The PDK used here is ASAP7 with modified .lib files: the timing, capacitance and power values were changed, while the .lef, .gds and wire RC files are unchanged. All results below are for the modified .lib, and differ from what the original PDK gives.

$ cat config.mk
export PLATFORM = asap7
export DESIGN_NAME = hier_icache_flush_sequencer
export DESIGN_NICKNAME = d
export VERILOG_FILES = /design/src/rtl/hier_icache_flush_sequencer.sv
export SDC_FILE = /design/constraint.sdc
export NUM_CORES = 1
export LEC_CHECK = 0
export BC_NLDM_LIB_FILES = /design/modified/asap7sc7p5t_AO_RVT_FF_nldm_211120.lib /design/modified/asap7sc7p5t_INVBUF_RVT_FF_nldm_220122.lib /design/modified/asap7sc7p5t_OA_RVT_FF_nldm_211120.lib /design/modified/asap7sc7p5t_SIMPLE_RVT_FF_nldm_211120.lib /design/modified/asap7sc7p5t_SEQ_RVT_FF_nldm_220123.lib
export BUFFER_PORTS_ARGS = -buffer_cell BUFx2_ASAP7_75t_R
export CORE_ASPECT_RATIO = 0.8
export CORE_MARGIN = 1.5
export CORE_UTILIZATION = 47
export CORNER = BC
export CTS_BUF_LIST = BUFx16f_ASAP7_75t_R
export DETAILED_ROUTE_END_ITERATION = 6
export PLACE_DENSITY = 0.73
export SETUP_SLACK_MARGIN = 10.0
export SYNTH_ARGS = -nofsm -noshare
export SYNTH_HDL_FRONTEND = slang
export SYNTH_SLANG_ARGS = --single-unit
$ cat constraint.sdc
# times in ps, capacitances in fF
create_clock -name clk_i -period 195 [get_ports clk_i]
set_input_delay 29.25 -clock clk_i [delete_from_list [all_inputs] [get_ports clk_i]]
set_output_delay 29.25 -clock clk_i [all_outputs]
set_load 1 [all_outputs]
$ cat src/rtl/hier_icache_flush_sequencer.sv
// Sequences one icache maintenance command: L2 banks first, then selected L1 cores, then a done pulse.
// Optional per-phase ack watchdog is built only when ICACHE_SEQ_TIMEOUT_EN is defined.
module hier_icache_flush_sequencer #(
  parameter int unsigned NB_CORES       = 9,
  parameter int unsigned NB_CACHE_BANKS = 4,
  parameter int unsigned TIMEOUT_CYCLES = 1024
) (
  input  logic                      clk_i,
  input  logic                      rst_ni,
  input  logic                      cmd_valid_i,
  output logic                      cmd_ready_o,
  input  logic                      cmd_sel_i,
  input  logic [31:0]               cmd_addr_i,
  input  logic [NB_CORES-1:0]       cmd_core_mask_i,
  input  logic [NB_CACHE_BANKS-1:0] cmd_bank_mask_i,
  output logic [NB_CACHE_BANKS-1:0] L2_flush_req_o,
  output logic [NB_CACHE_BANKS-1:0] L2_sel_flush_req_o,
  input  logic [NB_CACHE_BANKS-1:0] L2_flush_ack_i,
  output logic [NB_CORES-1:0]       L1_flush_req_o,
  output logic [NB_CORES-1:0]       L1_sel_flush_req_o,
  input  logic [NB_CORES-1:0]       L1_flush_ack_i,
  output logic [31:0]               sel_flush_addr_o,
  output logic                      busy_o,
  output logic                      done_o,
  output logic                      error_o
);

  typedef enum logic [1:0] {StIdle, StL2, StL1, StDone} state_e;

  state_e                    r_state;
  logic                      r_sel;
  logic [31:0]               r_addr;
  logic [NB_CORES-1:0]       r_core_mask;
  logic [NB_CACHE_BANKS-1:0] r_l2_full;
  logic [NB_CACHE_BANKS-1:0] r_l2_sel;
  logic [NB_CORES-1:0]       r_l1_full;
  logic [NB_CORES-1:0]       r_l1_sel;
  logic                      r_done;

  logic [NB_CACHE_BANKS-1:0] w_l2_left;
  logic [NB_CORES-1:0]       w_l1_left;

  // Pending bits are the request registers; an ack only clears a bit that is requested.
  assign w_l2_left = (r_l2_full | r_l2_sel) & ~L2_flush_ack_i;
  assign w_l1_left = (r_l1_full | r_l1_sel) & ~L1_flush_ack_i;

`ifdef ICACHE_SEQ_TIMEOUT_EN
  localparam int unsigned CntW = (TIMEOUT_CYCLES > 1) ? $clog2(TIMEOUT_CYCLES) : 1;
  logic [CntW-1:0] r_cnt;
  logic            r_error;
  logic            w_expired;

  assign w_expired = (r_cnt == CntW'(TIMEOUT_CYCLES - 1));
  assign error_o   = r_error;
`else
  // Watchdog not built; the parameter only matters for the timeout build.
  assign error_o = (TIMEOUT_CYCLES == 0) ? 1'b0 : 1'b0;
`endif

  always_ff @(posedge clk_i or negedge rst_ni) begin
    if (!rst_ni) begin
      r_state     <= StIdle;
      r_sel       <= 1'b0;
      r_addr      <= '0;
      r_core_mask <= '0;
      r_l2_full   <= '0;
      r_l2_sel    <= '0;
      r_l1_full   <= '0;
      r_l1_sel    <= '0;
      r_done      <= 1'b0;
`ifdef ICACHE_SEQ_TIMEOUT_EN
      r_cnt       <= '0;
      r_error     <= 1'b0;
`endif
    end else begin
      r_done <= 1'b0;
`ifdef ICACHE_SEQ_TIMEOUT_EN
      r_cnt  <= r_cnt + CntW'(1);
`endif
      unique case (r_state)
        StIdle: begin
`ifdef ICACHE_SEQ_TIMEOUT_EN
          r_cnt <= '0;
`endif
          if (cmd_valid_i) begin
            r_sel       <= cmd_sel_i;
            r_addr      <= cmd_addr_i;
            r_core_mask <= cmd_core_mask_i;
`ifdef ICACHE_SEQ_TIMEOUT_EN
            r_error     <= 1'b0;
`endif
            if (|cmd_bank_mask_i) begin
              r_l2_full <= cmd_sel_i ? '0 : cmd_bank_mask_i;
              r_l2_sel  <= cmd_sel_i ? cmd_bank_mask_i : '0;
              r_state   <= StL2;
            end else if (|cmd_core_mask_i) begin
              r_l1_full <= cmd_sel_i ? '0 : cmd_core_mask_i;
              r_l1_sel  <= cmd_sel_i ? cmd_core_mask_i : '0;
              r_state   <= StL1;
            end else begin
              r_done  <= 1'b1;
              r_state <= StDone;
            end
          end
        end
        StL2: begin
          r_l2_full <= r_l2_full & w_l2_left;
          r_l2_sel  <= r_l2_sel & w_l2_left;
          if (w_l2_left == '0) begin
`ifdef ICACHE_SEQ_TIMEOUT_EN
            r_cnt <= '0;
`endif
            if (|r_core_mask) begin
              r_l1_full <= r_sel ? '0 : r_core_mask;
              r_l1_sel  <= r_sel ? r_core_mask : '0;
              r_state   <= StL1;
            end else begin
              r_done  <= 1'b1;
              r_state <= StDone;
            end
          end
`ifdef ICACHE_SEQ_TIMEOUT_EN
          // A stuck bank abandons the whole command; L1 must not refill from unflushed L2.
          else if (w_expired) begin
            r_l2_full <= '0;
            r_l2_sel  <= '0;
            r_error   <= 1'b1;
            r_done    <= 1'b1;
            r_state   <= StDone;
          end
`endif
        end
        StL1: begin
          r_l1_full <= r_l1_full & w_l1_left;
          r_l1_sel  <= r_l1_sel & w_l1_left;
          if (w_l1_left == '0) begin
            r_done  <= 1'b1;
            r_state <= StDone;
          end
`ifdef ICACHE_SEQ_TIMEOUT_EN
          else if (w_expired) begin
            r_l1_full <= '0;
            r_l1_sel  <= '0;
            r_error   <= 1'b1;
            r_done    <= 1'b1;
            r_state   <= StDone;
          end
`endif
        end
        StDone: r_state <= StIdle;
        default: r_state <= StIdle;
      endcase
    end
  end

  assign cmd_ready_o        = (r_state == StIdle);
  assign busy_o             = (r_state != StIdle);
  assign done_o             = r_done;
  assign sel_flush_addr_o   = r_addr;
  assign L2_flush_req_o     = r_l2_full;
  assign L2_sel_flush_req_o = r_l2_sel;
  assign L1_flush_req_o     = r_l1_full;
  assign L1_sel_flush_req_o = r_l1_sel;

endmodule

$ cat asap7_excerpts/config.mk
# Some lines of asap7/config.mk
# The design's config.mk overrides what is set with ?=.
export DONT_USE_CELLS          = *x1p*_ASAP7* *xp*_ASAP7*
export DONT_USE_CELLS          += SDF* ICG*
export PLACE_DENSITY ?= 0.60
export MIN_ROUTING_LAYER       ?= M2
export MIN_CLK_ROUTING_LAYER   ?= M4
export MAX_ROUTING_LAYER       ?= M7
$ cat asap7_excerpts/tech.lef
# Some lines of asap7/lef/asap7_tech_1x_201209.lef
LAYER M2
  TYPE ROUTING ;
  DIRECTION HORIZONTAL ;
  WIDTH 0.018 ;
  PITCH 0.045 0.036 ;
END M2
LAYER M3
  TYPE ROUTING ;
  DIRECTION VERTICAL ;
  PITCH 0.036 ;
  WIDTH 0.018 ;
END M3
LAYER M4
  TYPE ROUTING ;
  DIRECTION HORIZONTAL ;
  PITCH 0.048 ;
  WIDTH 0.024 ;
END M4
LAYER M5
  TYPE ROUTING ;
  DIRECTION VERTICAL ;
  PITCH 0.048 ;
  WIDTH 0.024 ;
END M5
LAYER M6
  TYPE ROUTING ;
  DIRECTION HORIZONTAL ;
  PITCH 0.064 ;
  WIDTH 0.032 ;
END M6
LAYER M7
  TYPE ROUTING ;
  DIRECTION VERTICAL ;
  PITCH 0.064 ;
  WIDTH 0.032 ;
  TYPE ROUTING ;
  DIRECTION VERTICAL ;
END M7
# Some lines of asap7/lef/asap7sc7p5t_28_R_1x_220121a.lef
SITE asap7sc7p5t
  CLASS CORE ;
  SIZE 0.054 BY 0.270 ;
END asap7sc7p5t
$ cat asap7_excerpts/setRC.tcl
# Some lines of asap7/setRC.tcl
# Resistance in kohm and capacitance in fF, per um of wire. Final timing uses extracted values instead.
set_layer_rc -layer M2 -resistance 4.62311E-02 -capacitance 1.84542E-01
set_layer_rc -layer M3 -resistance 3.63251E-02 -capacitance 1.53955E-01
set_layer_rc -layer M4 -resistance 2.03083E-02 -capacitance 1.89434E-01
set_layer_rc -layer M5 -resistance 1.93005E-02 -capacitance 1.71593E-01
set_layer_rc -layer M6 -resistance 1.18619E-02 -capacitance 1.76146E-01
set_layer_rc -layer M7 -resistance 1.25311E-02 -capacitance 1.47030E-01
set_wire_rc -signal -resistance 3.23151E-02 -capacitance 1.73323E-01
set_wire_rc -clock -resistance 5.13971E-02 -capacitance 1.44549E-01
$ cat asap7_excerpts/modified/cells.lib
/* modified .lib (not the original values) */
/* Excerpt of the modified library that the flow read. Cells: for some kinds of gate, the type with
   the most total area after synthesis of run 1. Some cells of the worst setup path after layout of
   run 1 are included. Delay tables are given for some arcs of that path, cut to the rows and
   columns near its slews and loads. The other tables are samples, cut to their first index points.
   All files have the units and conditions of the first. Everything else is left out. */
/* /design/modified/asap7sc7p5t_AO_RVT_FF_nldm_211120.lib (modified) */
library (asap7sc7p5t_AO_RVT_FF_nldm_211120) {
  delay_model : table_lookup;
  capacitive_load_unit (1,ff);
  leakage_power_unit : "1pW";
  time_unit : "1ps";
  voltage_unit : "1V";
  input_threshold_pct_fall : 50;
  input_threshold_pct_rise : 50;
  nom_voltage : 0.77;
  output_threshold_pct_fall : 50;
  output_threshold_pct_rise : 50;
  slew_lower_threshold_pct_fall : 10;
  slew_lower_threshold_pct_rise : 10;
  slew_upper_threshold_pct_fall : 90;
  slew_upper_threshold_pct_rise : 90;
  lu_table_template (delay_template_7x7_x1) {
    variable_1 : input_net_transition;
    variable_2 : total_output_net_capacitance;
  }
  power_lut_template (power_template_7x7_x1) {
    variable_1 : input_transition_time;
    variable_2 : total_output_net_capacitance;
  }
  cell (AO21x1_ASAP7_75t_R) {
    area : 0.08748;
    leakage_power () {
      value : 174.692;
    }
    pin (Y) {
      direction : output;
      function : "(A1 * A2) + (B)";
      max_capacitance : 46.08;
      timing () {
        related_pin : "A1";
        timing_sense : positive_unate;
        timing_type : combinational;
        cell_rise (delay_template_7x7_x1) {
          index_1 ("5, 10, 20");
          index_2 ("0.72, 1.44, 2.88");
          values ( \
            "12.1824, 14.4298, 18.4553", \
            "13.0499, 15.3009, 19.321", \
            "14.4861, 16.7783, 20.8412" \
          );
        }
      }
      internal_power () {
        related_pin : "B";
        when : "(!A1 * !A2)";
        rise_power (power_template_7x7_x1) {
          index_1 ("5, 10, 20");
          index_2 ("0.72, 1.44");
          values ( \
            "0.164423, 0.172158", \
            "0.156528, 0.162893", \
            "0.151906, 0.157675" \
          );
        }
      }
    }
    pin (A1) {
      direction : input;
      capacitance : 0.514607;
    }
    pin (A2) {
      direction : input;
      capacitance : 0.526364;
    }
    pin (B) {
      direction : input;
      capacitance : 0.526604;
    }
  }
}
/* /design/modified/asap7sc7p5t_INVBUF_RVT_FF_nldm_220122.lib (modified) */
library (asap7sc7p5t_INVBUF_RVT_FF_nldm_211120) {
  lu_table_template (delay_template_7x7_x1) {
    variable_1 : input_net_transition;
    variable_2 : total_output_net_capacitance;
  }
  cell (BUFx2_ASAP7_75t_R) {
    area : 0.0729;
    leakage_power () {
      value : 147.864;
    }
    pin (Y) {
      direction : output;
      function : "A";
      max_capacitance : 92.16;
    }
    pin (A) {
      direction : input;
      capacitance : 0.628976;
    }
  }
  cell (BUFx6f_ASAP7_75t_R) {
    area : 0.1458;
    pin (Y) {
      direction : output;
      function : "A";
      max_capacitance : 184.32;
      timing () {
        related_pin : "A";
        timing_sense : positive_unate;
        timing_type : combinational;
        cell_fall (delay_template_7x7_x1) {
          index_1 ("10, 20, 40");
          index_2 ("11.52, 23.04, 46.08");
          values ( \
            "12.9539, 16.4959, 23.2439", \
            "15.1804, 18.7204, 25.4863", \
            "18.561, 22.1774, 28.967" \
          );
        }
      }
    }
    pin (A) {
      direction : input;
      capacitance : 1.45314;
    }
  }
  cell (INVx1_ASAP7_75t_R) {
    area : 0.04374;
    leakage_power () {
      value : 69.7987;
    }
    pin (Y) {
      direction : output;
      function : "!A";
      max_capacitance : 46.08;
      timing () {
        related_pin : "A";
        timing_sense : negative_unate;
        timing_type : combinational;
        cell_fall (delay_template_7x7_x1) {
          index_1 ("5, 10");
          index_2 ("2.88, 5.76");
          values ( \
            "6.51866, 10.9875", \
            "7.6177, 12.043" \
          );
        }
      }
    }
    pin (A) {
      direction : input;
      capacitance : 0.560647;
    }
  }
}
/* /design/modified/asap7sc7p5t_OA_RVT_FF_nldm_211120.lib (modified) */
library (asap7sc7p5t_OA_RVT_FF_nldm_211120) {
  lu_table_template (delay_template_7x7_x1) {
    variable_1 : input_net_transition;
    variable_2 : total_output_net_capacitance;
  }
  cell (OA21x2_ASAP7_75t_R) {
    area : 0.10206;
    pin (Y) {
      direction : output;
      function : "(A1 * B) + (A2 * B)";
      max_capacitance : 92.16;
      timing () {
        related_pin : "A2";
        timing_sense : positive_unate;
        timing_type : combinational;
        cell_fall (delay_template_7x7_x1) {
          index_1 ("10, 20");
          index_2 ("1.44, 2.88, 5.76");
          values ( \
            "17.3735, 19.6858, 23.5997", \
            "20.2234, 22.5469, 26.4519" \
          );
        }
      }
    }
    pin (A1) {
      direction : input;
      capacitance : 0.556521;
    }
    pin (A2) {
      direction : input;
      capacitance : 0.583641;
    }
    pin (B) {
      direction : input;
      capacitance : 0.572689;
    }
  }
  cell (OAI22x1_ASAP7_75t_R) {
    area : 0.1458;
    leakage_power () {
      value : 186.121;
    }
    pin (Y) {
      direction : output;
      function : "(!A1 * !A2) + (!B1 * !B2)";
      max_capacitance : 46.08;
    }
    pin (A1) {
      direction : input;
      capacitance : 1.07788;
    }
    pin (A2) {
      direction : input;
      capacitance : 1.20167;
    }
    pin (B1) {
      direction : input;
      capacitance : 0.993951;
    }
    pin (B2) {
      direction : input;
      capacitance : 1.12433;
    }
  }
}
/* /design/modified/asap7sc7p5t_SIMPLE_RVT_FF_nldm_211120.lib (modified) */
library (asap7sc7p5t_SIMPLE_RVT_FF_nldm_250407) {
  lu_table_template (delay_template_7x7) {
    variable_1 : input_net_transition;
    variable_2 : total_output_net_capacitance;
  }
  power_lut_template (power_template_7x7) {
    variable_1 : input_transition_time;
    variable_2 : total_output_net_capacitance;
  }
  cell (AND5x2_ASAP7_75t_R) {
    area : 0.2916;
    cell_leakage_power : 172.231;
    leakage_power () {
      value : 172.231;
    }
    pin (Y) {
      direction : output;
      function : "(A * B * C * D * E)";
      max_capacitance : 368.64;
      timing () {
        related_pin : "A";
        timing_sense : positive_unate;
        timing_type : combinational;
        cell_rise (delay_template_7x7) {
          index_1 ("5, 10");
          index_2 ("5.76, 11.52");
          values ( \
            "24.9794, 32.7809", \
            "25.9944, 33.8106" \
          );
        }
      }
    }
    pin (A) {
      direction : input;
      capacitance : 0.88017;
    }
    pin (B) {
      direction : input;
      capacitance : 0.841266;
    }
    pin (C) {
      direction : input;
      capacitance : 0.867016;
    }
    pin (D) {
      direction : input;
      capacitance : 0.840043;
    }
    pin (E) {
      direction : input;
      capacitance : 0.83055;
    }
  }
  cell (NAND2x1_ASAP7_75t_R) {
    area : 0.08748;
    cell_leakage_power : 113.185;
    leakage_power () {
      value : 113.185;
    }
    pin (Y) {
      direction : output;
      function : "(!A) + (!B)";
      max_capacitance : 46.08;
      timing () {
        related_pin : "A";
        timing_sense : negative_unate;
        timing_type : combinational;
        cell_rise (delay_template_7x7) {
          index_1 ("5, 10");
          index_2 ("0.72, 1.44");
          values ( \
            "8.84063, 11.1232", \
            "10.7091, 13.0053" \
          );
        }
      }
    }
    pin (A) {
      direction : input;
      capacitance : 0.949502;
    }
    pin (B) {
      direction : input;
      capacitance : 0.950884;
    }
  }
  cell (NOR2x1_ASAP7_75t_R) {
    area : 0.08748;
    cell_leakage_power : 49.5427;
    leakage_power () {
      value : 49.5427;
    }
    pin (Y) {
      direction : output;
      function : "(!A * !B)";
      max_capacitance : 46.08;
      timing () {
        related_pin : "A";
        timing_sense : negative_unate;
        timing_type : combinational;
        cell_rise (delay_template_7x7) {
          index_1 ("5, 10");
          index_2 ("0.72, 1.44, 2.88");
          values ( \
            "7.48223, 9.5654, 13.6398", \
            "8.8262, 10.9759, 15.0707" \
          );
        }
      }
      internal_power () {
        related_pin : "B";
        rise_power (power_template_7x7) {
          index_1 ("5, 10, 20");
          index_2 ("0.72, 1.44, 2.88");
          values ( \
            "0.734299, 0.751269, 0.764917", \
            "0.715432, 0.729505, 0.748051", \
            "0.712098, 0.719238, 0.731066" \
          );
        }
      }
    }
    pin (A) {
      direction : input;
      capacitance : 1.28554;
    }
    pin (B) {
      direction : input;
      capacitance : 1.30294;
    }
  }
  cell (OR2x2_ASAP7_75t_R) {
    area : 0.08748;
    pin (Y) {
      direction : output;
      function : "(A) + (B)";
      max_capacitance : 92.16;
      timing () {
        related_pin : "A";
        timing_sense : positive_unate;
        timing_type : combinational;
        cell_fall (delay_template_7x7) {
          index_1 ("20, 40, 80");
          index_2 ("5.76, 11.52");
          values ( \
            "18.3494, 23.3417", \
            "20.8565, 25.9023", \
            "24.4716, 29.6178" \
          );
        }
      }
    }
    pin (A) {
      direction : input;
      capacitance : 0.488001;
    }
    pin (B) {
      direction : input;
      capacitance : 0.486236;
    }
  }
  cell (OR3x1_ASAP7_75t_R) {
    area : 0.08748;
    cell_leakage_power : 100.473;
    leakage_power () {
      value : 100.473;
    }
    pin (Y) {
      direction : output;
      function : "(A) + (B) + (C)";
      max_capacitance : 46.08;
    }
    pin (A) {
      direction : input;
      capacitance : 0.555641;
    }
    pin (B) {
      direction : input;
      capacitance : 0.521209;
    }
    pin (C) {
      direction : input;
      capacitance : 0.549328;
    }
  }
  cell (TIEHIx1_ASAP7_75t_R) {
    area : 0.04374;
    cell_leakage_power : 1.85077;
    leakage_power () {
      value : 1.85077;
    }
    pin (H) {
      direction : output;
      function : "1";
    }
  }
  cell (XOR2x2_ASAP7_75t_R) {
    area : 0.16038;
    cell_leakage_power : 206.613;
    leakage_power () {
      value : 206.613;
    }
    pin (Y) {
      direction : output;
      function : "(A * !B) + (!A * B)";
      max_capacitance : 92.16;
      timing () {
        related_pin : "A";
        timing_sense : non_unate;
        timing_type : combinational;
        cell_rise (delay_template_7x7) {
          index_1 ("5, 10, 20");
          index_2 ("1.44, 2.88");
          values ( \
            "23.9403, 26.6197", \
            "25.461, 28.1447", \
            "28.1058, 30.7917" \
          );
        }
      }
    }
    pin (A) {
      direction : input;
      capacitance : 0.886285;
    }
    pin (B) {
      direction : input;
      capacitance : 0.962749;
    }
  }
}
/* /design/modified/asap7sc7p5t_SEQ_RVT_FF_nldm_220123.lib (modified) */
library (asap7sc7p5t_SEQ_RVT_FF_nldm_220123) {
  lu_table_template (delay_template_7x7) {
    variable_1 : input_net_transition;
    variable_2 : total_output_net_capacitance;
  }
  power_lut_template (passive_power_template_7x1) {
    variable_1 : input_transition_time;
  }
  cell (DFFASRHQNx1_ASAP7_75t_R) {
    area : 0.37908;
    leakage_power () {
      value : 333.674;
    }
    pin (QN) {
      direction : output;
      function : "IQN";
      max_capacitance : 46.08;
      timing () {
        related_pin : "CLK";
        timing_sense : non_unate;
        timing_type : rising_edge;
        cell_rise (delay_template_7x7) {
          index_1 ("5, 10, 20");
          index_2 ("1.44, 2.88");
          values ( \
            "46.9519, 53.7143", \
            "48.7212, 55.4867", \
            "51.8627, 58.6277" \
          );
        }
      }
    }
    pin (CLK) {
      direction : input;
      capacitance : 0.432711;
      internal_power () {
        when : "(!D * !RESETN * !SETN * !QN)";
        rise_power (passive_power_template_7x1) {
          index_1 ("5, 10, 20");
          values ( \
            "0.26091, 0.257135, 0.253478" \
          );
        }
      }
    }
    pin (D) {
      direction : input;
      capacitance : 0.536149;
    }
    pin (RESETN) {
      direction : input;
      capacitance : 0.690502;
    }
    pin (SETN) {
      direction : input;
      capacitance : 1.00144;
    }
    ff (IQN,IQNN) {
      clear : "!SETN";
      clocked_on : "CLK";
      next_state : "!D";
      preset : "!RESETN";
    }
  }
}
Results with the modified .lib:
# Word-level counts from Yosys, hierarchy flattened
# Cells that the tools add are included.
[word_totals]
reg_bits = 71
word_cells = 80
out_inout_bits = 62
inputBits = 62
[classes]
n_reduce_logical = 13
n_mux = 38
bitwise_logic = 10
eq_ne = 10
[ops]
columns = ["op", "count"]
rows = [
  ["2-to-1 mux 9 bit", 14],
  ["one-hot mux 9 bit (3 select lines)", 2],
  ["AND 9 bit", 3],
  ["2-to-1 mux 4 bit", 6],
  ["OR reduction 9 bit", 2],
  ["one-hot mux 4 bit (2 select lines)", 2],
  ["AND 4 bit", 3],
  ["inequality test 2 bit, second input constant", 5],
  ["logical NOT 9 bit", 1],
  ["inverter 9 bit", 1],
  ["bitwise OR 9 bit", 1],
  ["2-to-1 mux 1 bit", 8],
  ["2-to-1 mux 2 bit", 4],
  ["one-hot mux 2 bit (4 select lines)", 1],
  ["AND reduction 3 bit", 2],
  ["AND reduction 6 bit", 1],
  ["== test 2 bit, second input constant", 2],
  ["logical NOT 4 bit", 1],
  ["inequality test 2 x 1 -> 1 bit, second input constant", 2],
  ["inverter 4 bit", 1],
  ["bitwise OR 4 bit", 1],
  ["nonzero test 2 bit", 2],
  ["OR reduction 4 bit", 1],
  ["one-hot mux 1 bit (3 select lines)", 1],
  ["other kinds (4)", 4],
]

# Depth between registers and ports, before layout
# Gate-level depths: netlist of run 1.
[logic_depth]
word_depth = 5
ltp_mapped = 9
mapped_depth_nobuf = 6

# Least setup slack after synthesis of run 1
# OpenSTA, ideal clock, no wires.
[synth_path]
path_kind = "register to register"
from = "reg r_core_mask[4]"
to = "reg r_l1_sel[3], in the netlist L1_sel_flush_req_o[3]"
period_less_slack_ps = 188.4
setup_slack_ps = 6.6
t_arrival_ps = 170.4
required_time_ps = 177.0
setup_time_ps = 18.0
path_buffers = 2
stages_incl_launch_ff = 8
cell_sequence = "DFFASRHQNx1 > AND4x1 > AND5x2 > AO221x1 > BUFx6f > BUFx12f > NOR3x2 > OAI22x1"
[synth_between]
elab_chain_cells = 3
[synth_rtl]
columns = ["item", "line", "rtl"]
rows = [
  ["start, declared", "33", "logic [NB_CORES-1:0] r_core_mask;"],
  ["start signal, assigned", "88", "r_core_mask <= cmd_core_mask_i;"],
  ["OR reduction 9 bit", "113", "if (|r_core_mask) begin"],
  ["inequality test 2 bit (no line)", "-", ""],
  ["AND reduction 6 bit (no line)", "-", ""],
  ["end signal, assigned", "98", "r_l1_sel <= cmd_sel_i ? cmd_core_mask_i : '0;"],
  ["end signal, assigned", "115", "r_l1_sel <= r_sel ? r_core_mask : '0;"],
  ["end signal, assigned", "135", "r_l1_sel <= r_l1_sel & w_l1_left;"],
  ["end, declared", "37", "logic [NB_CORES-1:0] r_l1_sel;"],
]
# Every way passes these cells.
# A chain may end at the register's enable or synchronous reset.

# Worst setup path in the final report of run 1
[layout_path]
from = "reg r_state[1]"
to = "reg r_l1_full[5], in the netlist L1_flush_req_o[5]"
[layout_between]
elab_chain_cells = 3
elab_cells_between_ends = 11
cone_classes = "eq/ne (7); mux (1); reduce/logical (3)"
[layout_rtl]
columns = ["item", "line", "rtl"]
rows = [
  ["start, declared", "30", "state_e r_state;"],
  ["start signal, assigned", "62", "r_state <= StIdle;"],
  ["start signal, assigned", "95", "r_state <= StL2;"],
  ["start signal, assigned", "99", "r_state <= StL1;"],
  ["== test 2 x 1 -> 1 bit (tied with other cells)", "80", "unique case (r_state)"],
  ["inequality test 2 bit (no line) (tied with other cells)", "-", ""],
  ["AND reduction 6 bit (no line)", "-", ""],
  ["end signal, assigned", "97", "r_l1_full <= cmd_sel_i ? '0 : cmd_core_mask_i;"],
  ["end signal, assigned", "114", "r_l1_full <= r_sel ? '0 : r_core_mask;"],
  ["end signal, assigned", "134", "r_l1_full <= r_l1_full & w_l1_left;"],
  ["end, declared", "36", "logic [NB_CORES-1:0] r_l1_full;"],
]
# Parallel ways exist; a longest one is shown, timed or not.

# Cells and area after synthesis of run 1, for the excerpt's cell types
[synth_cells_by_type]
columns = ["cell", "count", "total_area_um2"]
rows = [
  ["DFFASRHQNx1", 71, 26.915],
  ["AO21x1", 51, 4.461],
  ["NOR2x1", 45, 3.937],
  ["INVx1", 78, 3.412],
  ["OAI22x1", 14, 2.041],
  ["OA21x2", 19, 1.939],
  ["BUFx2", 18, 1.312],
  ["OR3x1", 9, 0.787],
  ["BUFx6f", 4, 0.583],
  ["OR2x2", 6, 0.525],
  ["AND5x2", 1, 0.292],
  ["NAND2x1", 2, 0.175],
  ["XOR2x2", 1, 0.160],
  ["TIEHIx1", 1, 0.044],
  ["other types (25)", 70, 9.856],
  ["all cells", 390, 56.439],
]

# Slew, load and delay along the final worst setup path of run 1
# Loads are pin plus wire capacitance. Wire resistance can move a delay away from a plain table lookup.
[layout_path_start]
path_kind = "register to register"
launch_clock_arrival_ps = 26.8
[layout_path_arcs]
columns = ["cell", "pins", "edges", "input_wire_delay_ps", "in_slew_ps", "load_fF", "arc_delay_ps"]
rows = [
  ["DFFASRHQNx1", "CLK -> QN", "rise -> rise", 0.0, 6.0, 1.63, 48.1],
  ["BUFx6f", "A -> Y", "rise -> rise", 0.1, 22.8, 5.54, 12.4],
  ["INVx1", "A -> Y", "rise -> fall", 0.7, 7.3, 4.74, 9.6],
  ["OR5x1", "A -> Y", "fall -> fall", 0.2, 17.7, 1.75, 22.0],
  ["OA21x2", "A2 -> Y", "fall -> fall", 0.2, 11.9, 2.35, 19.3],
  ["BUFx6f", "A -> Y", "fall -> fall", 0.2, 10.0, 18.34, 11.3],
  ["OR2x2", "A -> Y", "fall -> fall", 9.1, 31.6, 7.46, 21.1],
  ["OAI22x1", "B2 -> Y", "fall -> rise", 0.4, 16.7, 0.70, 11.8],
]
[layout_path_end]
t_arrival_ps = 193.5
required_time_ps = 204.0
setup_slack_ps = 10.5

Results with the modified .lib:
==> results of run 1 <==
-- registers in the layout, summed over array words and instances, names as in the netlist --
signal	flops
r_sel	1
L2_flush_req_o	4
r_state	2
L1_sel_flush_req_o	9
r_core_mask	9
L2_sel_flush_req_o	4
done_o	1
L1_flush_req_o	9
sel_flush_addr_o	32
-- critical path: stages (launching register included) --
cell	delay, ps
DFFASRHQNx1	48
BUFx6f	12
INVx1	10
OR5x1	22
OA21x2	19
BUFx6f	11
OR2x2	21
OAI22x1	12
-- worst paths after layout --
path                                                endpoint                         startpoint  slack, ps  cells past startpoint
max                            L1_flush_req_o[5]$_DFFE_PN0P_             r_state[1]$_DFFE_PN0P_         11                      7
min                          sel_flush_addr_o[1]$_DFFE_PN0P_                             rst_ni          1                      1
max reg2reg                    L1_flush_req_o[5]$_DFFE_PN0P_             r_state[1]$_DFFE_PN0P_         11                      7
min reg2reg                L1_sel_flush_req_o[7]$_DFFE_PN0P_  L1_sel_flush_req_o[7]$_DFFE_PN0P_         44                      1
max in group asynchronous  L2_sel_flush_req_o[3]$_DFFE_PN0P_                             rst_ni        145                      2
min in group clk_i           sel_flush_addr_o[1]$_DFFE_PN0P_                      cmd_addr_i[1]          9                      2
-- cells in the mapped netlist (2+ instances only) --
cell type,n,area (µm²)
OA21x2,19,1.94
OR3x1,9,0.787
AOI21x1,17,1.98
OR2x2,6,0.525
OR5x1,3,0.350
OA211x2,2,0.233
INVx1,78,3.41
AND4x1,2,0.204
NOR2x1,45,3.94
NOR3x1,2,0.321
OR4x1,2,0.204
OA22x2,9,1.31
NAND2x1,2,0.175
BUFx2,18,1.31
AO221x1,2,0.292
NOR3x2,3,0.875
AO21x1,51,4.46
DFFASRHQNx1,71,26.9
AND3x1,3,0.262
OAI22x1,14,2.04
OA222x2,11,1.92
BUFx6f,4,0.583
-- metrics by stage --
stage	area, µm²	hold slack [ps]
finish	75.0	1.31
global route	75.0	3.28
CTS	74.3	3.71
detailed placement	70.1	33.2
global placement	70.1	33.0
floorplan	59.5	9.64
-- cells by family (layout without fill, tap and decap cells) --
kind of cell / after synthesis / count (layout) / share of synthesized area (%)
AO/OA/AOI/OAI: 128 / 128 / 25.9
XOR/XNOR: 1 / 1 / 0.284
buffers and inverters: 104 / 253 / 10.5
flip-flops: 71 / 71 / 47.7
other: 2 / 72 / 0.155
AND/OR/NAND/NOR: 84 / 84 / 15.5
-- report_power, final --
group | internal (mW) | switching (mW)
combinational | 0.994 | 0.897
clock | 0.357 | 0.240
sequential | 0.728 | 0.226
total | 2.08 | 1.36
-- area by class of cell --
cell class,instances,share of cell area (%)
Clock inverter,7,0.661
Inverter,79,4.69
Sequential cell,71,35.9
Tie cell,72,4.20
Timing Repair Buffer,158,16.6
Clock buffer,9,3.85
Multi-Input combinational cell,213,31.4
Tap cell,70,2.72
-- per-layer routing --
metal / track usage [%] / wire [µm] / up-vias
M3: 15.3 / 600 / 392
M6: 0 / 0 / 0
M7: 0 / 0 / -
M5: 3.35 / 79 / 2
M4: 4.40 / 186 / 86
M1: - / - / 1653
M2: 19.1 / 474 / 2309
-- repair_timing --
action	4_1_cts	5_1_grt
hold buffers	0	0
endpoints found under the setup margin	17	18
pin swaps	5	6
resized for setup	2	0
cloned	1	0
setup buffers	7	8
==> metrics.yaml, run 1 <==
run_status:
  run_status: "finished, final reports clean"
sta:
  finalHoldViolations: 0
  post-route-period-util_pct: 94.6
  setup_viol: 0
  fin_ws_ps: 10.5
  fin_crit_ps: 184
  finalSetupTns_ps: 0
  fin_skew_ps: 3.24
  relSlewSlack_pct: 72.9
  fmax_mhz: 5420
  rsz0062_at_grt: "yes"
  report.final.slew_viol_count: 0
  worst_pin_slew_ps: 86.8
die:
  core_area_um2: 115
  start_util_pct: 48.9
  row_count: 35
  fp.dieW_um: 15.3
  io_pins: 124
  die-area_um2: 195
  die_h_um: 12.8
layout:
  area.growth.synth_to_final_pct: 32.8
  final_common_cell: "BUFx2"
  seqCellArea_um2: 26.9
  multiInputGateArea_um2: 23.5
  final_util_pct: 65.0
  nNetsFinal: 666
  layout_common_cells: "BUFx2, INVx1, DFFASRHQNx1, TIEHIx1, AO21x1"
  drive_above_1_share_pct: 38.3
  nFillCells: 611
  final_cells: 679
  diodes: 0
routing:
  via_count: 4442
  drt_first_pass_iters: 4
  ant_nets: 0
  routedWlPerCell_um: 1.97
  drc: 0
  drt_iter0_drc: 111
  wl_um: 1340
  viasPerCell: 6.54
setup_path:
  worstPathArrival_ps: 193
  cp-end-kind: "flip-flop"
  startpoint_type: "flip-flop"
  crit_type: "flip-flop to flip-flop"
  critPathRequiredTime_ps: 204
  crit_fanout: 13
power_and_ir_drop:
  power_leakage_nw: 59.3
  ir_worst_vdd_mv: 9.52
  p_per_area_nw_per_um2: 45900
  power.total_mw: 3.44
yosys:
  ys_seq_elements: 71
  synth.cell_area_um2: 56.4
  async_reset_ff_share_pct: 100
  synth_cell_type_count: 39
  syn_area_per_cell_um2: 0.145
  syn_inst: 390
  ys_warn_count: 1
  yosysSeqAreaShare_pct: 47.7
  synth_top_flop_cell: "DFFASRHQNx1"
clock_network:
  htreeDepth: 3
  cts-root-buf: "BUFx16f"
  cts_buffers: 9
  cts.sinks: 71
  path_clk_slew_ps: 8
  clock_latency_ps: 28
  cts_tree: "built"
  clk_path_buf_depth: 2
global_routing:
  grt_pass1_wl_um: 2130
  overflow: 0
  track_usage_pct: 8.51
  grt_max_degree: 53
  first_global_vias: 4116
placement:
  place_congestion: 0.568
  dp.cells: 647
  hpwl_um: 1030
  port_buffers: 122
  place_ws_ps: 6.37
job:
  maxCapViolCount: 0
hold_path:
  hold_path_class: "primary input to async pin"
Power figures use the tool's default switching activity.
==> run 2: changes to the inputs <==
- ABC_AREA: not set -> 1
- CORE_ASPECT_RATIO: 0.8 -> 0.5
- PLACE_DENSITY: 0.73 -> 0.72
Results with the modified .lib:
==> metrics.yaml, run 2 <==
run_status:
  run_status: "finished, final reports clean"
clock_network:
  cts.sinks: 71  # unchanged
  cts_tree: "built"
  path_clk_slew_ps: 8  # about the same
  cts_buffers: 9  # unchanged
  clk_path_buf_depth: 2  # unchanged
  cts-root-buf: "BUFx16f"
  ctsHoldBuffers: 0  # unchanged
  htreeDepth: 3  # unchanged
  clock_latency_ps: 29  # about the same
placement:
  placed_cell_area_um2: 80.0  # +14%
  place_congestion: 0.587  # +3.4%
  port_buffers: 122  # unchanged
  dp.cells: 775  # +20%
  hpwl_um: 1220  # +18%
layout:
  seqCellArea_um2: 26.9  # unchanged
  diodes: 0  # unchanged
  final_area_um2: 85.1  # +14%
  drive_above_1_share_pct: 33.7  # -4.6 points
  layout_common_cells: "BUFx2, INVx1, DFFASRHQNx1, TIEHIx1, OR4x1"
  nNetsFinal: 793  # +19%
  final_cells: 796  # +17%
  largest_reg_flops: 32  # unchanged
  nFillCells: 737  # +21%
  area.growth.synth_to_final_pct: 29.7
  final_common_cell: "BUFx2"
  multiInputGateArea_um2: 32.3  # +37%
power_and_ir_drop:
  power_leakage_nw: 75.4  # +27%
  p_per_area_nw_per_um2: 44700  # -2.6%
  ir_worst_vdd_mv: 17.1  # +80%
  power.total_mw: 3.81  # +11%
routing:
  wl_um: 1590  # +19%
  ant_nets: 0  # unchanged
  routedWlPerCell_um: 2.00  # +1.4%
  drc: 0  # unchanged
  via_count: 5340  # +20%
  drt_iter0_drc: 143  # +29%
  viasPerCell: 6.71  # +2.5%
  drt_first_pass_iters: 4  # unchanged
die:
  die-area_um2: 224  # +15%
  start_util_pct: 48.6  # -0.37 points
  io_pins: 124  # unchanged
  fp.dieW_um: 19.7  # +29%
  row_count: 30  # -14%
  core_area_um2: 135  # +17%
  die_h_um: 11.4  # -11%
global_routing:
  first_global_vias: 4939  # +20%
  grt_max_degree: 44  # -17%
  grt.busiest_layer: "M2"
  grt_pass1_wl_um: 2480  # +16%
  overflow: 0  # unchanged
  track_usage_pct: 8.69  # +0.18 points
  grt_util_m3_pct: 15.9  # +0.60 points
  grt_use_m2_pct: 19.6  # +0.46 points
  use_m4_pct: 4.30  # -0.10 points
yosys:
  synthDominantCellAreaShare_pct: 41.0  # -6.7 points
  synth_cell_type_count: 23  # -41%
  syn_area_per_cell_um2: 0.125  # -13%
  yosysSeqAreaShare_pct: 41.0  # -6.7 points
  netlist_top_cells_count: "INVx1, DFFASRHQNx1, OR4x1, NOR2x1, AO21x1"
  yosysTopAreaCell: "DFFASRHQNx1"
  async_reset_ff_share_pct: 100  # unchanged
  synth_most_common_cell: "INVx1"
  ys_seq_elements: 71  # unchanged
  syn_inst: 524  # +34%
  ys_warn_count: 1  # unchanged
  synth.cell_area_um2: 65.6  # +16%
  synth_top_flop_cell: "DFFASRHQNx1"
  synth.area.top_cells: "DFFASRHQNx1, OR4x1, NOR2x1"
sta:
  worst_pin_slew_ps: 109  # +22.4 ps
  relSlewSlack_pct: 65.9  # -7.0 points
  report.final.slew_viol_count: 0  # unchanged
  whs_ps: 3.95  # +2.64 ps
  rsz0062_at_grt: "yes"
  fin_crit_ps: 189  # +4.24 ps
  fmax_mhz: 5300  # -2.2%
  fin_skew_ps: 3.33  # +0.0905 ps
  post-route-period-util_pct: 96.8  # +2.2 points
  finalHoldViolations: 0  # unchanged
  finalSetupTns_ps: 0  # unchanged
  setup_viol: 0  # unchanged
setup_path:
  cp-end-kind: "flip-flop"
  reg2reg_setup_slack_ps: 6  # -4 ps
  r2r_start: "r_state[0]$_DFFE_PN0P_"
  r2r_end: "L1_sel_flush_req_o[7]$_DFFE_PN0P_"
  crit_fanout: 9  # -4
  worstPathArrival_ps: 199  # +5 ps
  startpoint_type: "flip-flop"
  crit_type: "flip-flop to flip-flop"
  ff2ff_path_depth: 7  # unchanged
  crit_path_end: "L1_sel_flush_req_o[7]$_DFFE_PN0P_"
  critPathLaunch: "r_state[0]$_DFFE_PN0P_"
  critPathRequiredTime_ps: 205  # about the same
job:
  maxCapViolCount: 0  # unchanged
hold_path:
  hold_path_class: "primary input to async pin"
-- run 2: cell count changes after synthesis, sizes merged, moves of 11 or more --
cell / before / now
OAI21: 1 / 24
OAI22: 14 / 1
AND2: 2 / 38
OR4: 2 / 70
OA222: 11 / 0
NAND2: 3 / 26
OA21: 19 / 0
NOR2: 46 / 60
-- run 2: area by class of cell --
type	count	area share (%)
Multi-Input combinational cell	331	37.9
Sequential cell	71	31.6
Timing Repair Buffer	159	15.1
Inverter	87	4.59
Tie cell	72	3.70
Clock buffer	9	3.39
Tap cell	60	2.05
Clock inverter	7	1.66
-- run 2: worst min path at each step --
stage                     slack [ps]            from  cells past startpoint                          endpoint
after CTS                          6  cmd_addr_i[28]                      2  sel_flush_addr_o[28]$_DFFE_PN0P_
final                              4          rst_ni                      1     L2_flush_req_o[2]$_DFFE_PN0P_
after detailed placement          39  cmd_addr_i[30]                      2  sel_flush_addr_o[30]$_DFFE_PN0P_
after global routing               8  cmd_addr_i[25]                      2  sel_flush_addr_o[25]$_DFFE_PN0P_
after floorplan                   10          rst_ni                      0     L1_flush_req_o[0]$_DFFE_PN0P_
after global placement            39   cmd_addr_i[7]                      2   sel_flush_addr_o[7]$_DFFE_PN0P_
-- run 2: power breakdown --
group / total, mW / internal, mW / switching, mW
clock: 0.653 / 0.375 / 0.278
sequential: 0.899 / 0.689 / 0.210
combinational: 2.26 / 1.13 / 1.13
total: 3.81 / 2.19 / 1.61
-- run 2: kinds of logic after synthesis --
logic type	after synthesis	synth area share, %
compound gates	98	14.9
xor+xnor	1	0.267
buf+inv	120	10.0
flops	71	41.0
other cells	2	0.133
simple gates	232	33.6
-- run 2: through the flow --
| step | util [%] | worst slack, ps |
|---|---|---|
| 2_1_floorplan | - | -6.03 |
| 3_3_place_gp | 59.2 | 8.49 |
| 3_5_place_dp | 59.2 | 4.60 |
| 4_1_cts | 62.4 | 10.3 |
| 5_1_grt | 63.0 | 3.83 |
| 6_report | 63.0 | 6.30 |
-- run 2: worst max-delay path, stage by stage, from the launching register on --
cell and delay (ps):
DFFASRHQNx1 55, BUFx8 20, XOR2x1 21, BUFx3 14, OR3x1 13, AND2x2 12
OR4x1 21, NAND2x2 10
-- run 2: layer usage --
layer | wire, µm | vias to the layer above
M7 | 0 | -
M4 | 232 | 95
M2 | 577 | 2780
M5 | 99 | 0
M6 | 0 | 0
M1 | - | 2056
M3 | 684 | 409
-- run 2: timing repair --
action	in CTS	in global routing
gates resized for setup	1	8
setup buffers	0	3
cloned	0	2
endpoints found under the setup margin	18	26
pin swaps	0	1
==> run 3: changes to the inputs <==
- PLACE_DENSITY: 0.72 -> 0.69
- clock period: 195 -> 175 ps (I/O delays scaled with it)
Results with the modified .lib:
==> metrics.yaml, run 3 (same netlist as run 2, synthesis figures left out) <==
placement:
  hpwl_um: 1270  # +3.9%
  port_buffers: 122  # unchanged
  place_congestion: 0.598  # +1.8%
  place_ws_ps: -1.57  # -6.17 ps
  dp.cells: 788  # +1.7%
  placed_cell_area_um2: 81.4  # +1.7%
sta:
  fin_crit_ps: 178  # -10.6 ps
  finalHoldViolations: 0  # unchanged
  worst_pin_slew_ps: 75.2  # -33.9 ps
  relSlewSlack_pct: 76.5  # +11 points
  finalSetupTns_ps: -24.3  # -24.3 ps
  fmax_mhz: 5610  # +5.9%
  post-route-period-util_pct: 102  # +5.0 points
  fin_ws_ps: -3.13  # -9.43 ps
  setup_viol: 19  # +19
  rsz0062_at_grt: "yes"
  report.final.slew_viol_count: 0  # unchanged
  fin_skew_ps: 3.51  # +0.180 ps
  whs_ps: 2.98  # -0.974 ps
setup_path:
  startpoint_type: "flip-flop"
  crit_fanout: 18  # +9
  critPathRequiredTime_ps: 184  # -21 ps
  worstPathArrival_ps: 187  # -12 ps
  cp-end-kind: "flip-flop"
  crit_type: "flip-flop to flip-flop"
routing:
  viasPerCell: 6.83  # +1.8%
  via_count: 5675  # +6.3%
  drt_iter0_drc: 161  # +13%
  ant_nets: 0  # unchanged
  routedWlPerCell_um: 2.09  # +4.6%
  drc: 0  # unchanged
  drt_first_pass_iters: 4  # unchanged
  wl_um: 1740  # +9.2%
clock_network:
  clk_path_buf_depth: 2  # unchanged
  clock_latency_ps: 29  # about the same
  cts_tree: "built"
  cts.sinks: 71  # unchanged
  htreeDepth: 3  # unchanged
  cts-root-buf: "BUFx16f"
  cts_buffers: 9  # unchanged
  path_clk_slew_ps: 9  # about the same
power_and_ir_drop:
  p_per_area_nw_per_um2: 51600  # +15%
  power.total_mw: 4.71  # +24%
  power_leakage_nw: 85.2  # +13%
  ir_worst_vdd_mv: 18.5  # +8.0%
global_routing:
  first_global_vias: 5053  # +2.3%
  overflow: 0  # unchanged
  grt_pass1_wl_um: 2600  # +4.8%
  grt_max_degree: 44  # unchanged
  track_usage_pct: 9.16  # +0.47 points
die:
  row_count: 30  # unchanged
  die-area_um2: 224  # unchanged
  core_area_um2: 135  # unchanged
  die_h_um: 11.4  # unchanged
  io_pins: 124  # unchanged
  fp.dieW_um: 19.7  # unchanged
  start_util_pct: 48.6  # unchanged
layout:
  layout_common_cells: "BUFx2, INVx1, DFFASRHQNx1, TIEHIx1, OR4x1"
  final_common_cell: "BUFx2"
  largest_reg_flops: 32  # unchanged
  final_area_um2: 91.2  # +7.1%
  nFillCells: 766  # +3.9%
  area.growth.synth_to_final_pct: 39.0
  diodes: 0  # unchanged
  final_util_pct: 67.5  # +4.5 points
  drive_above_1_share_pct: 40.3  # +6.6 points
  nNetsFinal: 828  # +4.4%
  final_cells: 831  # +4.4%
job:
  maxCapViolCount: 0  # unchanged
hold_path:
  hold_path_class: "primary input to flip-flop"
run_status:
  failed_checks: "negative setup slack"
  run_status: "complete, but fails checks"
[run 3: path summary, 6_finish.rpt]
path | endpoint | slack [ps] | from | cells after the start
worst max-delay path | L1_sel_flush_req_o[3]$_DFFE_PN0P_ | -3 | r_state[1]$_DFFE_PN0P_ | 8
worst min-delay path | sel_flush_addr_o[13]$_DFFE_PN0P_ | 3 | cmd_addr_i[13] | 2
worst max register to register | L1_sel_flush_req_o[3]$_DFFE_PN0P_ | -3 | r_state[1]$_DFFE_PN0P_ | 8
worst min register to register | L1_flush_req_o[5]$_DFFE_PN0P_ | 54 | L1_flush_req_o[5]$_DFFE_PN0P_ | 3
max in group asynchronous | sel_flush_addr_o[9]$_DFFE_PN0P_ | 114 | rst_ni | 3
min in group asynchronous | L2_flush_req_o[2]$_DFFE_PN0P_ | 5 | rst_ni | 2
[run 3: what timing repair did]
| action | CTS | global route |
|---|---|---|
| hold buffers | 1 | 0 |
| pin swaps | 17 | 12 |
| setup buffers | 9 | 6 |
| setup endpoints to repair | 26 | 61 |
| endpoints found under the hold margin | 3 | 0 |
| gates cloned | 2 | 9 |
| resized for setup | 17 | 46 |
[run 3: report_power, final]
| group | internal, mW | switching [mW] |
|---|---|---|
| registers | 0.767 | 0.253 |
| clock network | 0.410 | 0.299 |
| logic | 1.55 | 1.43 |
[run 3: per-layer routing]
metal / GRT usage, % / wire length (µm) / vias to the layer above
M5: 2.84 / 89 / 0
M6: 0 / 0 / 0
M1: - / - / 2128
M7: 0 / 0 / -
M4: 4.18 / 229 / 89
M2: 21.3 / 649 / 3012
M3: 16.7 / 771 / 446
[run 3: area by class of cell]
cell class                      count  area [µm²]  share of cell area, %
Sequential cell                    71        26.9                   29.5
Clock inverter                      7        1.09                   1.20
Tie cell                           72        3.15                   3.45
Tap cell                           60        1.75                   1.92
Inverter                           87        3.95                   4.33
Timing Repair Buffer              193        17.4                   19.1
Multi-Input combinational cell    332        34.0                   37.3
Clock buffer                        9        2.89                   3.16
[run 3: critical path, cell delays in order, from the launching register on]
cell	delay [ps]
DFFASRHQNx1	49
BUFx3	16
INVx1	8
BUFx6f	12
OR4x1	16
AND2x2	13
AND2x2	12
OR4x1	21
NAND2x2	10
